--- config.mk ---
export PLATFORM = ihp-sg13g2
export DESIGN_NAME = udp_rx_controller
export DESIGN_NICKNAME = d
export VERILOG_FILES = /design/src/rtl/udp_rx_controller.sv
export SDC_FILE = /design/constraint.sdc
export NUM_CORES = 1
export LEC_CHECK = 0
export ABC_AREA = 1
export BUFFER_PORTS_ARGS = -buffer_cell sg13g2_buf_4
export CAP_MARGIN = 20
export CORE_UTILIZATION = 45
export CTS_CLUSTER_DIAMETER = 80
export DETAILED_ROUTE_END_ITERATION = 10
export GPL_ROUTABILITY_DRIVEN = 0
export PLACE_DENSITY = 0.76
export SETUP_SLACK_MARGIN = 0.05
export SLEW_MARGIN = 20
export SYNTH_ARGS = -nofsm -noshare
export SYNTH_HDL_FRONTEND = slang
export SYNTH_SLANG_ARGS = --single-unit
--- constraint.sdc ---
create_clock -name clk -period 2.7 [get_ports clk]
set_input_delay 0.54 -clock clk [delete_from_list [all_inputs] [get_ports clk]]
set_output_delay 0.54 -clock clk [all_outputs]
set_load 0.05 [all_outputs]
--- src/rtl/udp_rx_controller.sv ---
// UDP receive controller: parses the 8-byte big-endian UDP header, then passes the payload
// straight through with a one-cycle CHECK bubble between header and payload.
module udp_rx_controller (
    input  logic        clk,
    input  logic        rst_n,
    input  logic [7:0]  s_data,
    input  logic        s_valid,
    output logic        s_ready,
    output logic [7:0]  m_data,
    output logic        m_valid,
    input  logic        m_ready,
    output logic        m_last,
    output logic [15:0] src_port,
    output logic [15:0] dst_port,
    output logic [15:0] udp_length,
    output logic [15:0] checksum,
    output logic        hdr_valid,
    output logic        len_err,
    output logic        counter_rst,
    output logic        counter_enable,
    output logic [15:0] counter_length,
    output logic [15:0] pkt_count,
    output logic [15:0] err_count
);

    typedef enum logic [1:0] {StHdr, StCheck, StPayload} state_e;

    state_e      r_state;
    state_e      w_state_next;
    logic        r_rdy_en;
    logic [2:0]  r_idx;
    logic [15:0] r_sh_src;
    logic [15:0] r_sh_dst;
    logic [15:0] r_sh_len;
    logic [7:0]  r_sh_csum_hi;
    logic [15:0] r_src_port;
    logic [15:0] r_dst_port;
    logic [15:0] r_udp_length;
    logic [15:0] r_checksum;
    logic [15:0] r_counter_length;
    logic [15:0] r_remaining;
    logic [15:0] r_pkt_count;
    logic [15:0] r_err_count;

    logic w_s_xfer;
    logic w_hdr_done;
    logic w_len_short;
    logic w_len_empty;
    logic w_pay_xfer;
    logic w_last_xfer;

    assign w_s_xfer    = s_valid && s_ready;
    assign w_hdr_done  = (r_state == StHdr) && w_s_xfer && (r_idx == 3'd7);
    assign w_len_short = r_udp_length < 16'd8;
    assign w_len_empty = r_udp_length == 16'd8;
    assign w_pay_xfer  = (r_state == StPayload) && w_s_xfer;
    assign w_last_xfer = w_pay_xfer && (r_remaining == 16'd1);

    always_ff @(posedge clk or negedge rst_n) begin
        if (!rst_n) begin
            r_state <= StHdr;
        end else begin
            r_state <= w_state_next;
        end
    end

    always_comb begin
        w_state_next = r_state;
        unique case (r_state)
            StHdr:     if (w_hdr_done) w_state_next = StCheck;
            StCheck:   w_state_next = (w_len_short || w_len_empty) ? StHdr : StPayload;
            StPayload: if (w_last_xfer) w_state_next = StHdr;
            default:   w_state_next = StHdr;
        endcase
    end

    always_comb begin
        s_ready        = 1'b0;
        m_data         = 8'h00;
        m_valid        = 1'b0;
        m_last         = 1'b0;
        hdr_valid      = 1'b0;
        len_err        = 1'b0;
        counter_rst    = 1'b0;
        counter_enable = 1'b0;
        unique case (r_state)
            StHdr: s_ready = r_rdy_en;
            StCheck: begin
                hdr_valid   = 1'b1;
                counter_rst = 1'b1;
                len_err     = w_len_short;
            end
            StPayload: begin
                // Zero-latency pass-through: the source sees downstream backpressure directly.
                m_data         = s_data;
                m_valid        = s_valid;
                s_ready        = m_ready;
                m_last         = s_valid && (r_remaining == 16'd1);
                counter_enable = s_valid && m_ready;
            end
            default: s_ready = 1'b0;
        endcase
    end

    // Holds s_ready low until the first edge after reset release.
    always_ff @(posedge clk or negedge rst_n) begin
        if (!rst_n) begin
            r_rdy_en <= 1'b0;
        end else begin
            r_rdy_en <= 1'b1;
        end
    end

    always_ff @(posedge clk or negedge rst_n) begin
        if (!rst_n) begin
            r_idx            <= 3'd0;
            r_sh_src         <= 16'h0000;
            r_sh_dst         <= 16'h0000;
            r_sh_len         <= 16'h0000;
            r_sh_csum_hi     <= 8'h00;
            r_src_port       <= 16'h0000;
            r_dst_port       <= 16'h0000;
            r_udp_length     <= 16'h0000;
            r_checksum       <= 16'h0000;
            r_counter_length <= 16'h0000;
            r_remaining      <= 16'h0000;
            r_pkt_count      <= 16'h0000;
            r_err_count      <= 16'h0000;
        end else begin
            if ((r_state == StHdr) && w_s_xfer) begin
                r_idx <= r_idx + 3'd1;
                unique case (r_idx)
                    3'd0: r_sh_src[15:8] <= s_data;
                    3'd1: r_sh_src[7:0]  <= s_data;
                    3'd2: r_sh_dst[15:8] <= s_data;
                    3'd3: r_sh_dst[7:0]  <= s_data;
                    3'd4: r_sh_len[15:8] <= s_data;
                    3'd5: r_sh_len[7:0]  <= s_data;
                    3'd6: r_sh_csum_hi   <= s_data;
                    default: ;
                endcase
            end
            if (w_hdr_done) begin
                r_src_port       <= r_sh_src;
                r_dst_port       <= r_sh_dst;
                r_udp_length     <= r_sh_len;
                r_checksum       <= {r_sh_csum_hi, s_data};
                r_counter_length <= (r_sh_len >= 16'd8) ? (r_sh_len - 16'd8) : 16'h0000;
            end
            if (r_state == StCheck) begin
                if (w_len_short) begin
                    r_err_count <= r_err_count + 16'd1;
                end else if (w_len_empty) begin
                    r_pkt_count <= r_pkt_count + 16'd1;
                end else begin
                    r_remaining <= r_udp_length - 16'd8;
                end
            end
            if (w_pay_xfer) begin
                r_remaining <= r_remaining - 16'd1;
                if (w_last_xfer) r_pkt_count <= r_pkt_count + 16'd1;
            end
        end
    end

    assign src_port       = r_src_port;
    assign dst_port       = r_dst_port;
    assign udp_length     = r_udp_length;
    assign checksum       = r_checksum;
    assign counter_length = r_counter_length;
    assign pkt_count      = r_pkt_count;
    assign err_count      = r_err_count;

endmodule

==> results_dict.tcl, run 1 <==
set metrics [dict create \
    dieHeight_um 219 \
    outcome "complete, but fails checks" \
    synthCells 841 \
    num_tap_cells 0 \
    netlist.area_leader.share_pct 60.9 \
    worstPathMaxFanout 8 \
    hold_buffers 0 \
    cts_buffers 49 \
    power_density_nw_per_um2 563 \
    vdd_drop_max_mv 7.43 \
    setup_viol 0 \
    initial_core_util_pct 45.8 \
    place_ws_ns 0.461 \
    yosys_register_bits 190 \
    layout_common_cells "dfrbpq_1 (190), nand2_1 (146), buf_4 (138)" \
    fin_skew_ns 0.00495 \
    grt_pass1_vias 6678 \
    antennaDiodeCount 0 \
    syn_area_um2 15300 \
    critical_path_class "flop to primary output" \
    grt_pass1_wl_um 45300 \
    hp-class "flop to flop" \
    p_leak_nw 1040 \
    finalCriticalPeriod_ns 2.25 \
    mostFrequentLayoutCell "dfrbpq_1" \
    layout-drive-gt1-share_pct 21.1 \
    clk_latency_ns 0.37 \
    ios 139 \
    violations "fanout limit" \
    cts_setup_buffers 0 \
    clk_pin_slew_ns 0.03 \
    postCtsResizedCells 0 \
    dpl-instance-area_um2 17500 \
    cts_tree "built" \
    grt_setup_unrepaired "no" \
    synthTopCellsByArea "dfrbpq_1 (61%), nand2_1 (6.9%), o21ai_1 (5.9%)" \
    drv_fanout 1 \
    ant_nets 0 \
    fmax_mhz 444 \
    synth.distinct_cells 31 \
    htreeDepth 5 \
    area_delta_synth_final_pct 24.7 \
    required_ns 2.16 \
    wl_um 29000 \
    nets 1088 \
    dr.first_iter.drc_count 215 \
    endpoint_kind "primary output" \
    core_area_um2 33400 \
    grt_use_total_pct 8.11 \
    io_buffer_count 138 \
    die_width_um 219 \
    synth-seq-area-share_pct 60.9 \
    syn_nets 853 \
    finalCritPeriodShare_pct 83.4 \
    synth.avg_cell_area_um2 18.2 \
    slew_headroom_pct 87.1 \
    hold_viol_final 0 \
    tightestPinTransition_ns 0.323 \
    cp-start-kind "flop" \
    dieArea_um2 48100 \
    clk_path_buf_depth 3 \
    final_cell_area_um2 19100 \
    antenna_found_initial 0 \
    grt_max_degree 17 \
    ys.flop_type "dfrbpq_1" \
    yosysWarnings 1 \
    vias 6321 \
    wl_per_cell_um 27.0 \
    dp_hpwl_um 22300 \
    layout_setup_ws_ns 0.448 \
    clock_sinks 190 \
    row_count 48 \
    multi_input_area_um2 5220 \
    cp_data_arrival_time_ns 1.71 \
    cap_viol_max_count 0 \
    setup_tns_ns 0 \
    cts_root_buffer "buf_8" \
    yosysTopAreaCell "dfrbpq_1" \
    fill_cells 1728 \
    dr.pass1.iters 4 \
    finalMaxSlewViolations 0 \
    drc 0 \
    via_per_inst 5.87 \
    gr-total-overflow 0 \
    seqCellArea_um2 9310 \
]
-- kinds of logic (layout without fill, tap and decap cells) --
| kind of cell | count (synthesis) | count (layout) | synth area share (%) |
|---|---|---|---|
| AO/OA/AOI/OAI | 135 | 135 | 8.19 |
| XOR/XNOR | 36 | 36 | 3.42 |
| buffers and inverters | 110 | 345 | 4.87 |
| flip-flops | 190 | 190 | 60.9 |
| multiplexers | 42 | 42 | 4.99 |
| other | 1 | 1 | 0.0475 |
| AND/OR/NAND/NOR | 327 | 327 | 17.6 |
-- synthesized netlist by cell type (10+ instances only) --
cell / n
a21oi_1: 26
buf_1: 18
dfrbpq_1: 190
inv_1: 74
mux2_1: 42
nand2_1: 146
nand2_2: 23
nand3_1: 34
nor2_1: 75
nor2_2: 10
o21ai_1: 99
xnor2_1: 26
xor2_1: 10
-- metrics by stage --
stage          total power (W)  hold WS, ns  utilization [%]  cells
2_1_floorplan          0.00713        0.268                -    841
3_3_place_gp           0.00812        0.275             52.6   1025
3_5_place_dp           0.00817        0.281             52.6   1025
4_1_cts                 0.0108        0.288             57.1   1076
5_1_grt                 0.0112        0.304             57.1   1076
6_report                0.0107        0.283             57.1   1076
-- path summary, 6_finish.rpt --
path                                         startpoint                          to  slack, ns  cells past startpoint
worst min register to register  pkt_count[15]$_DFF_PN0_     pkt_count[15]$_DFF_PN0_       0.28                      1
min in group asynchronous                         rst_n     r_sh_src[9]$_DFFE_PN0P_       0.56                      2
max in group asynchronous                         rst_n  r_remaining[5]$_DFFE_PN0P_       1.55                      4
worst min-delay path            pkt_count[15]$_DFF_PN0_     pkt_count[15]$_DFF_PN0_       0.28                      1
worst max-delay path             r_state[1]$_DFFE_PN0P_              counter_enable       0.45                      8
worst max register to register   r_state[1]$_DFFE_PN0P_     checksum[2]$_DFFE_PN0P_       0.73                     14
-- power breakdown --
group | total (W) | switching, W | internal [W]
logic | 0.00255 | 0.00158 | 0.000972
clock network | 0.00260 | 0.000843 | 0.00176
registers | 0.00557 | 0.000456 | 0.00511
total | 0.0107 | 0.00288 | 0.00784
-- metal layers --
metal   wire [µm]  share of wire [%]  global-route usage (%)
Metal2      14700                 51                    18.7
Metal5         22              0.076                       0
Metal3      13900                 48                    14.2
Metal4        407                1.4                       0
-- layout make-up --
cell class	count	share of cell area, %
tie cells	1	0.0381
flip-flops and latches	190	48.9
clock inverters	2	0.0571
inverters	77	2.23
repair buffers	217	13.5
clock buffers	49	7.89
multi-input cells	540	27.4
-- critical path, cell delays in order (launching register included) --
cell      delay, ns
dfrbpq_1       0.18
inv_1          0.06
nor2_2         0.09
inv_2          0.06
o21ai_1        0.15
buf_1          0.17
nand2_1        0.21
inv_1          0.23
buf_4          0.19
No activity file was read; power rests on OpenSTA's default activity.
==> run 2: changes to the inputs <==
- clock period: 2.7 -> 2.3 ns (I/O delays scaled with it)
==> run 2 against run 1 <==
  * Sequential share of layout area fell by 0.19 points
  * Final cell count rose by 0.74%
  * Final area rose by 0.38%
  * Register-to-register slack got worse by 0.31 ns
  * First-iteration DRC count rose by 13%
  * Power rose by 18%
  * Global-route usage rose by 0.079 points
  * Wire length rose by 1.7%
  * Sequential power rose by 18%
  * The flow still finishes with violations (fanout limit)
  * Worst setup slack got worse by 0.19 ns
  * Clock power rose by 18%
  * Die area did not move
==> results_dict.tcl, run 2 (same netlist as run 1, synthesis figures left out) <==
set metrics [dict create \
    outcome "complete, but fails checks" \
    violations "fanout limit" \
    finalMaxSlewViolations 0 \
    final_cell_area_um2 19100 \
    clk_pin_slew_ns 0.03 \
    core_area_um2 33400 \
    wl_um 29500 \
    ios 139 \
    fmax_mhz 490 \
    nets 1096 \
    dr.first_iter.drc_count 243 \
    die_width_um 219 \
    layout_common_cells "dfrbpq_1 (190), nand2_1 (146), buf_4 (139)" \
    grt_use_total_pct 8.19 \
    critical_path_class "flop to primary output" \
    htreeDepth 5 \
    fill_cells 1721 \
    hold_viol_final 0 \
    finalCritPeriodShare_pct 88.8 \
    cts_root_buffer "buf_8" \
    power.total_w 0.0126 \
    clock_sinks 190 \
    startpoint "r_state[1]$_DFFE_PN0P_" \
    grt_pass1_vias 6543 \
    antennaDiodeCount 0 \
    cap_viol_max_count 0 \
    hp-class "flop to flop" \
    io_buffer_count 138 \
    p_leak_nw 1030 \
    grt_pass1_wl_um 45300 \
    holdWs_ns 0.283 \
    initial_core_util_pct 45.8 \
    clk_latency_ns 0.37 \
    area_delta_synth_final_pct 25.2 \
    cp-start-kind "flop" \
    stdcell_count 1084 \
    grt_max_degree 17 \
    antenna_found_initial 0 \
    numPlacedInstances 1033 \
    vias 6367 \
    tightestPinTransition_ns 0.377 \
    finalCriticalPeriod_ns 2.04 \
    drv_fanout 1 \
    switching_power_w 0.00341 \
    clk_path_buf_depth 3 \
    cts_setup_buffers 0 \
    swShare_pct 27.0 \
    r2r_slack_ns 0.42 \
    via_per_inst 5.87 \
    wl_per_cell_um 27.2 \
    dr.pass1.iters 4 \
    cts_tree "built" \
    p_clk_share_pct 24.3 \
    fin_skew_ns 0.00487 \
    dpl-instance-area_um2 17600 \
    power_density_nw_per_um2 660 \
    mostFrequentLayoutCell "dfrbpq_1" \
    crit-reg2reg-launch "udp_length[4]$_DFFE_PN0P_" \
    required_ns 1.84 \
    drc 0 \
    slew_headroom_pct 85.0 \
    dp_hpwl_um 22700 \
    holdPathStages 1 \
    vdd_drop_max_mv 7.92 \
    gr-total-overflow 0 \
    intPower_w 0.00921 \
    grt_setup_unrepaired "no" \
    endpoint_kind "primary output" \
    setup_tns_ns 0 \
    hold_start "pkt_count[15]$_DFF_PN0_" \
    setup_viol 0 \
    cp_data_arrival_time_ns 1.58 \
    reg2reg_depth 12 \
    ant_nets 0 \
    num_tap_cells 0 \
    p_seq_share_pct 51.8 \
    cts_buffers 49 \
    row_count 48 \
    worstPathMaxFanout 8 \
    dieArea_um2 48100 \
    layout-drive-gt1-share_pct 21.4 \
    dieHeight_um 219 \
    combPwrFrac_pct 23.9 \
]
[run 2: worst max-delay path, stage by stage, from the launching register on]
cell and delay (ns):
dfrbpq_1 0.18, inv_1 0.06, nor2_2 0.09, inv_2 0.05
o21ai_1 0.14, buf_1 0.16, nand2_1 0.20, inv_2 0.15
buf_4 0.17
[run 2: power groups by stage]
stage | combinational (W) | sequential [W] | clock (W)
global route | 0.00324 | 0.00665 | 0.00324
finish | 0.00301 | 0.00655 | 0.00307
detailed placement | 0.00303 | 0.00658 | 0
floorplan | 0.00114 | 0.00723 | 0
CTS | 0.00304 | 0.00656 | 0.00310
global placement | 0.00297 | 0.00658 | 0
[run 2: final timing paths]
| check | to |
|---|---|
| worst max-delay path | counter_enable |
| worst min-delay path | pkt_count[15]$_DFF_PN0_ |
| worst max register to register | r_remaining[4]$_DFFE_PN0P_ |
| worst min register to register | pkt_count[15]$_DFF_PN0_ |
| max in group asynchronous | counter_length[12]$_DFFE_PN0P_ |
| min in group asynchronous | r_sh_dst[9]$_DFFE_PN0P_ |
[run 2: area by class of cell]
type                       count  area (µm²)  share of cell area, %
sequential                   190        9310                   48.7
inverter                      77         426                   2.23
tie                            1        7.26                 0.0379
timing repair buffer         225        2650                   13.8
clock buffer                  49        1500                   7.86
clock inverter                 2        10.9                 0.0569
multi-input combinational    540        5220                   27.3
[run 2: per-stage QoR]
step / setup slack [ns] / util [%]
floorplan: 0.587 / -
global placement: 0.408 / 52.8
detailed placement: 0.360 / 52.8
CTS: 0.142 / 57.3
global route: 0.0752 / 57.3
finish: 0.258 / 57.3
[run 2: what timing repair did]
action / 4_1_cts / 5_1_grt
resized for setup: 0 / 1
hold buffers: 0 / 0
endpoints found under the setup margin: 0 / 1
[run 2: metal layers]
layer / track usage, % / vias up / wire length (µm) / part of all wire, %
Metal5: 0 / - / 0 / 0
Metal3: 14.1 / 90 / 14200 / 48
Metal1: - / 3368 / - / -
Metal2: 19.2 / 2909 / 14800 / 50
Metal4: 0 / 0 / 526 / 1.8
==> run 3: changes to the inputs <==
- BUFFER_PORTS_ARGS: -buffer_cell sg13g2_buf_4 -> -buffer_cell sg13g2_buf_2
==> run 3 against run 2 <==
  * The flow still finishes with violations (fanout limit)
  * Final area is 4.2% lower
  * Clock power about the same
  * Sequential power is essentially flat
  * First-iteration DRC count increased by 19%
  * Critical path depth did not move
  * Via count down 1.5%
  * Combinational power down 8.3%
  * Non-clock buffer count fell by 6
  * Worst setup slack better by 0.016 ns
  * Power shrank 2.3%
  * Core utilization decreased by 2.4 points
  * Largest cell class unchanged
==> results_dict.tcl, run 3 (same netlist as run 1, synthesis figures left out) <==
set metrics [dict create \
    grt_use_total_pct 8.01 \
    cp.buffers_inverters 5 \
    finalCritPeriodShare_pct 88.1 \
    fmax_mhz 494 \
    via_per_inst 5.82 \
    drc 0 \
    final_util_pct 54.9 \
    io_buffer_count 138 \
    dpl-instance-area_um2 16800 \
    slew_headroom_pct 86.3 \
    antenna_found_initial 0 \
    stdcell_count 1078 \
    vias 6272 \
    dr.first_iter.drc_count 288 \
    setup_tns_ns 0 \
    slowest_delay_ns 0.21 \
    postCtsResizedCells 0 \
    wl_um 28900 \
    cts_root_buffer "buf_8" \
    clk_latency_ns 0.37 \
    drv_fanout 1 \
    mostFrequentLayoutCell "dfrbpq_1" \
    worstPathMaxFanout 7 \
    antennaDiodeCount 0 \
    nets 1090 \
    num_tap_cells 0 \
    wl_per_cell_um 26.8 \
    die_width_um 219 \
    initial_core_util_pct 45.8 \
    cts_setup_buffers 0 \
    setup_viol 0 \
    path_cells "inv_1, nor2_2, inv_2, o21ai_1, buf_1, nand2_1, inv_2, buf_2" \
    clock_sinks 190 \
    cp_top_family "buffers and inverters" \
    gr-total-overflow 0 \
    grt_setup_unrepaired "no" \
    hold_viol_final 0 \
    finalCriticalPeriod_ns 2.03 \
    layout-drive-gt1-share_pct 21.5 \
    clk_path_buf_depth 3 \
    dr.pass1.iters 4 \
    area_delta_synth_final_pct 19.9 \
    tightestPinTransition_ns 0.343 \
    critical_path.slowest_cell "nand2_1" \
    layout_common_cells "dfrbpq_1 (190), nand2_1 (146), buf_2 (142)" \
    grt_pass1_wl_um 44400 \
    critical_path_class "flop to primary output" \
    finalMaxSlewViolations 0 \
    cts_buffers 49 \
    htreeDepth 5 \
    cts_tree "built" \
    grt_max_degree 17 \
    fin_skew_ns 0.00627 \
    ios 139 \
    dieArea_um2 48100 \
    final_cell_area_um2 18300 \
    cp-start-kind "flop" \
    cp_data_arrival_time_ns 1.57 \
    outcome "complete, but fails checks" \
    hold_buffers 0 \
    cap_viol_max_count 0 \
    core_area_um2 33400 \
    clk_pin_slew_ns 0.03 \
    hp-class "flop to flop" \
    violations "fanout limit" \
    power_density_nw_per_um2 673 \
    crit_top_cell "inv_2" \
    endpoint_kind "primary output" \
    required_ns 1.84 \
    vdd_drop_max_mv 21.2 \
    dieHeight_um 219 \
    grt_pass1_vias 6692 \
    numPlacedInstances 1027 \
    ant_nets 0 \
    holdWs_ns 0.275 \
    row_count 48 \
    p_leak_nw 1060 \
    dp_hpwl_um 22200 \
]
## run 3: cell count changes in the layout (fill, tap and decap cells not counted), sizes merged
cell	change
buf	-6
## run 3: report_power, final
| group | switching [W] | total, W | internal [W] |
|---|---|---|---|
| logic | 0.00186 | 0.00276 | 0.000899 |
| registers | 0.000512 | 0.00652 | 0.00600 |
| clock network | 0.000997 | 0.00306 | 0.00207 |
| total | 0.00337 | 0.0123 | 0.00897 |
## run 3: per-stage QoR
stage	total power, W	worst slack (ns)
after floorplan	0.00837	0.587
after global placement	0.00926	0.377
after detailed placement	0.00933	0.311
after CTS	0.0124	0.178
after global routing	0.0128	0.0962
final	0.0123	0.274
## run 3: cell type report
cell class                      instances  area, µm²
Clock buffer                           49       1500
Clock inverter                          2       10.9
Fill cell                            1761      15000
Inverter                               77        426
Multi-Input combinational cell        540       5220
Sequential cell                       190       9310
Tie cell                                1       7.26
Timing Repair Buffer                  219       1850
## run 3: path summary, 6_finish.rpt
kind | start | to | slack (ns) | depth (start not counted)
max in group asynchronous | rst_n | udp_length[5]$_DFFE_PN0P_ | 1.25 | 4
min in group asynchronous | rst_n | r_idx[1]$_DFFE_PN0P_ | 0.35 | 1
worst min register to register | pkt_count[15]$_DFF_PN0_ | pkt_count[15]$_DFF_PN0_ | 0.28 | 1
worst max-delay path | r_state[1]$_DFFE_PN0P_ | counter_enable | 0.27 | 8
worst min-delay path | pkt_count[15]$_DFF_PN0_ | pkt_count[15]$_DFF_PN0_ | 0.28 | 1
worst max register to register | r_sh_len[3]$_DFFE_PN0P_ | counter_length[13]$_DFFE_PN0P_ | 0.46 | 12
## run 3: layer usage
metal | vias to the layer above | wire [µm] | GRT usage, %
Metal5 | - | 0 | 0
Metal1 | 3365 | - | -
Metal3 | 87 | 14100 | 14.0
Metal2 | 2820 | 14300 | 18.5
Metal4 | 0 | 486 | 0
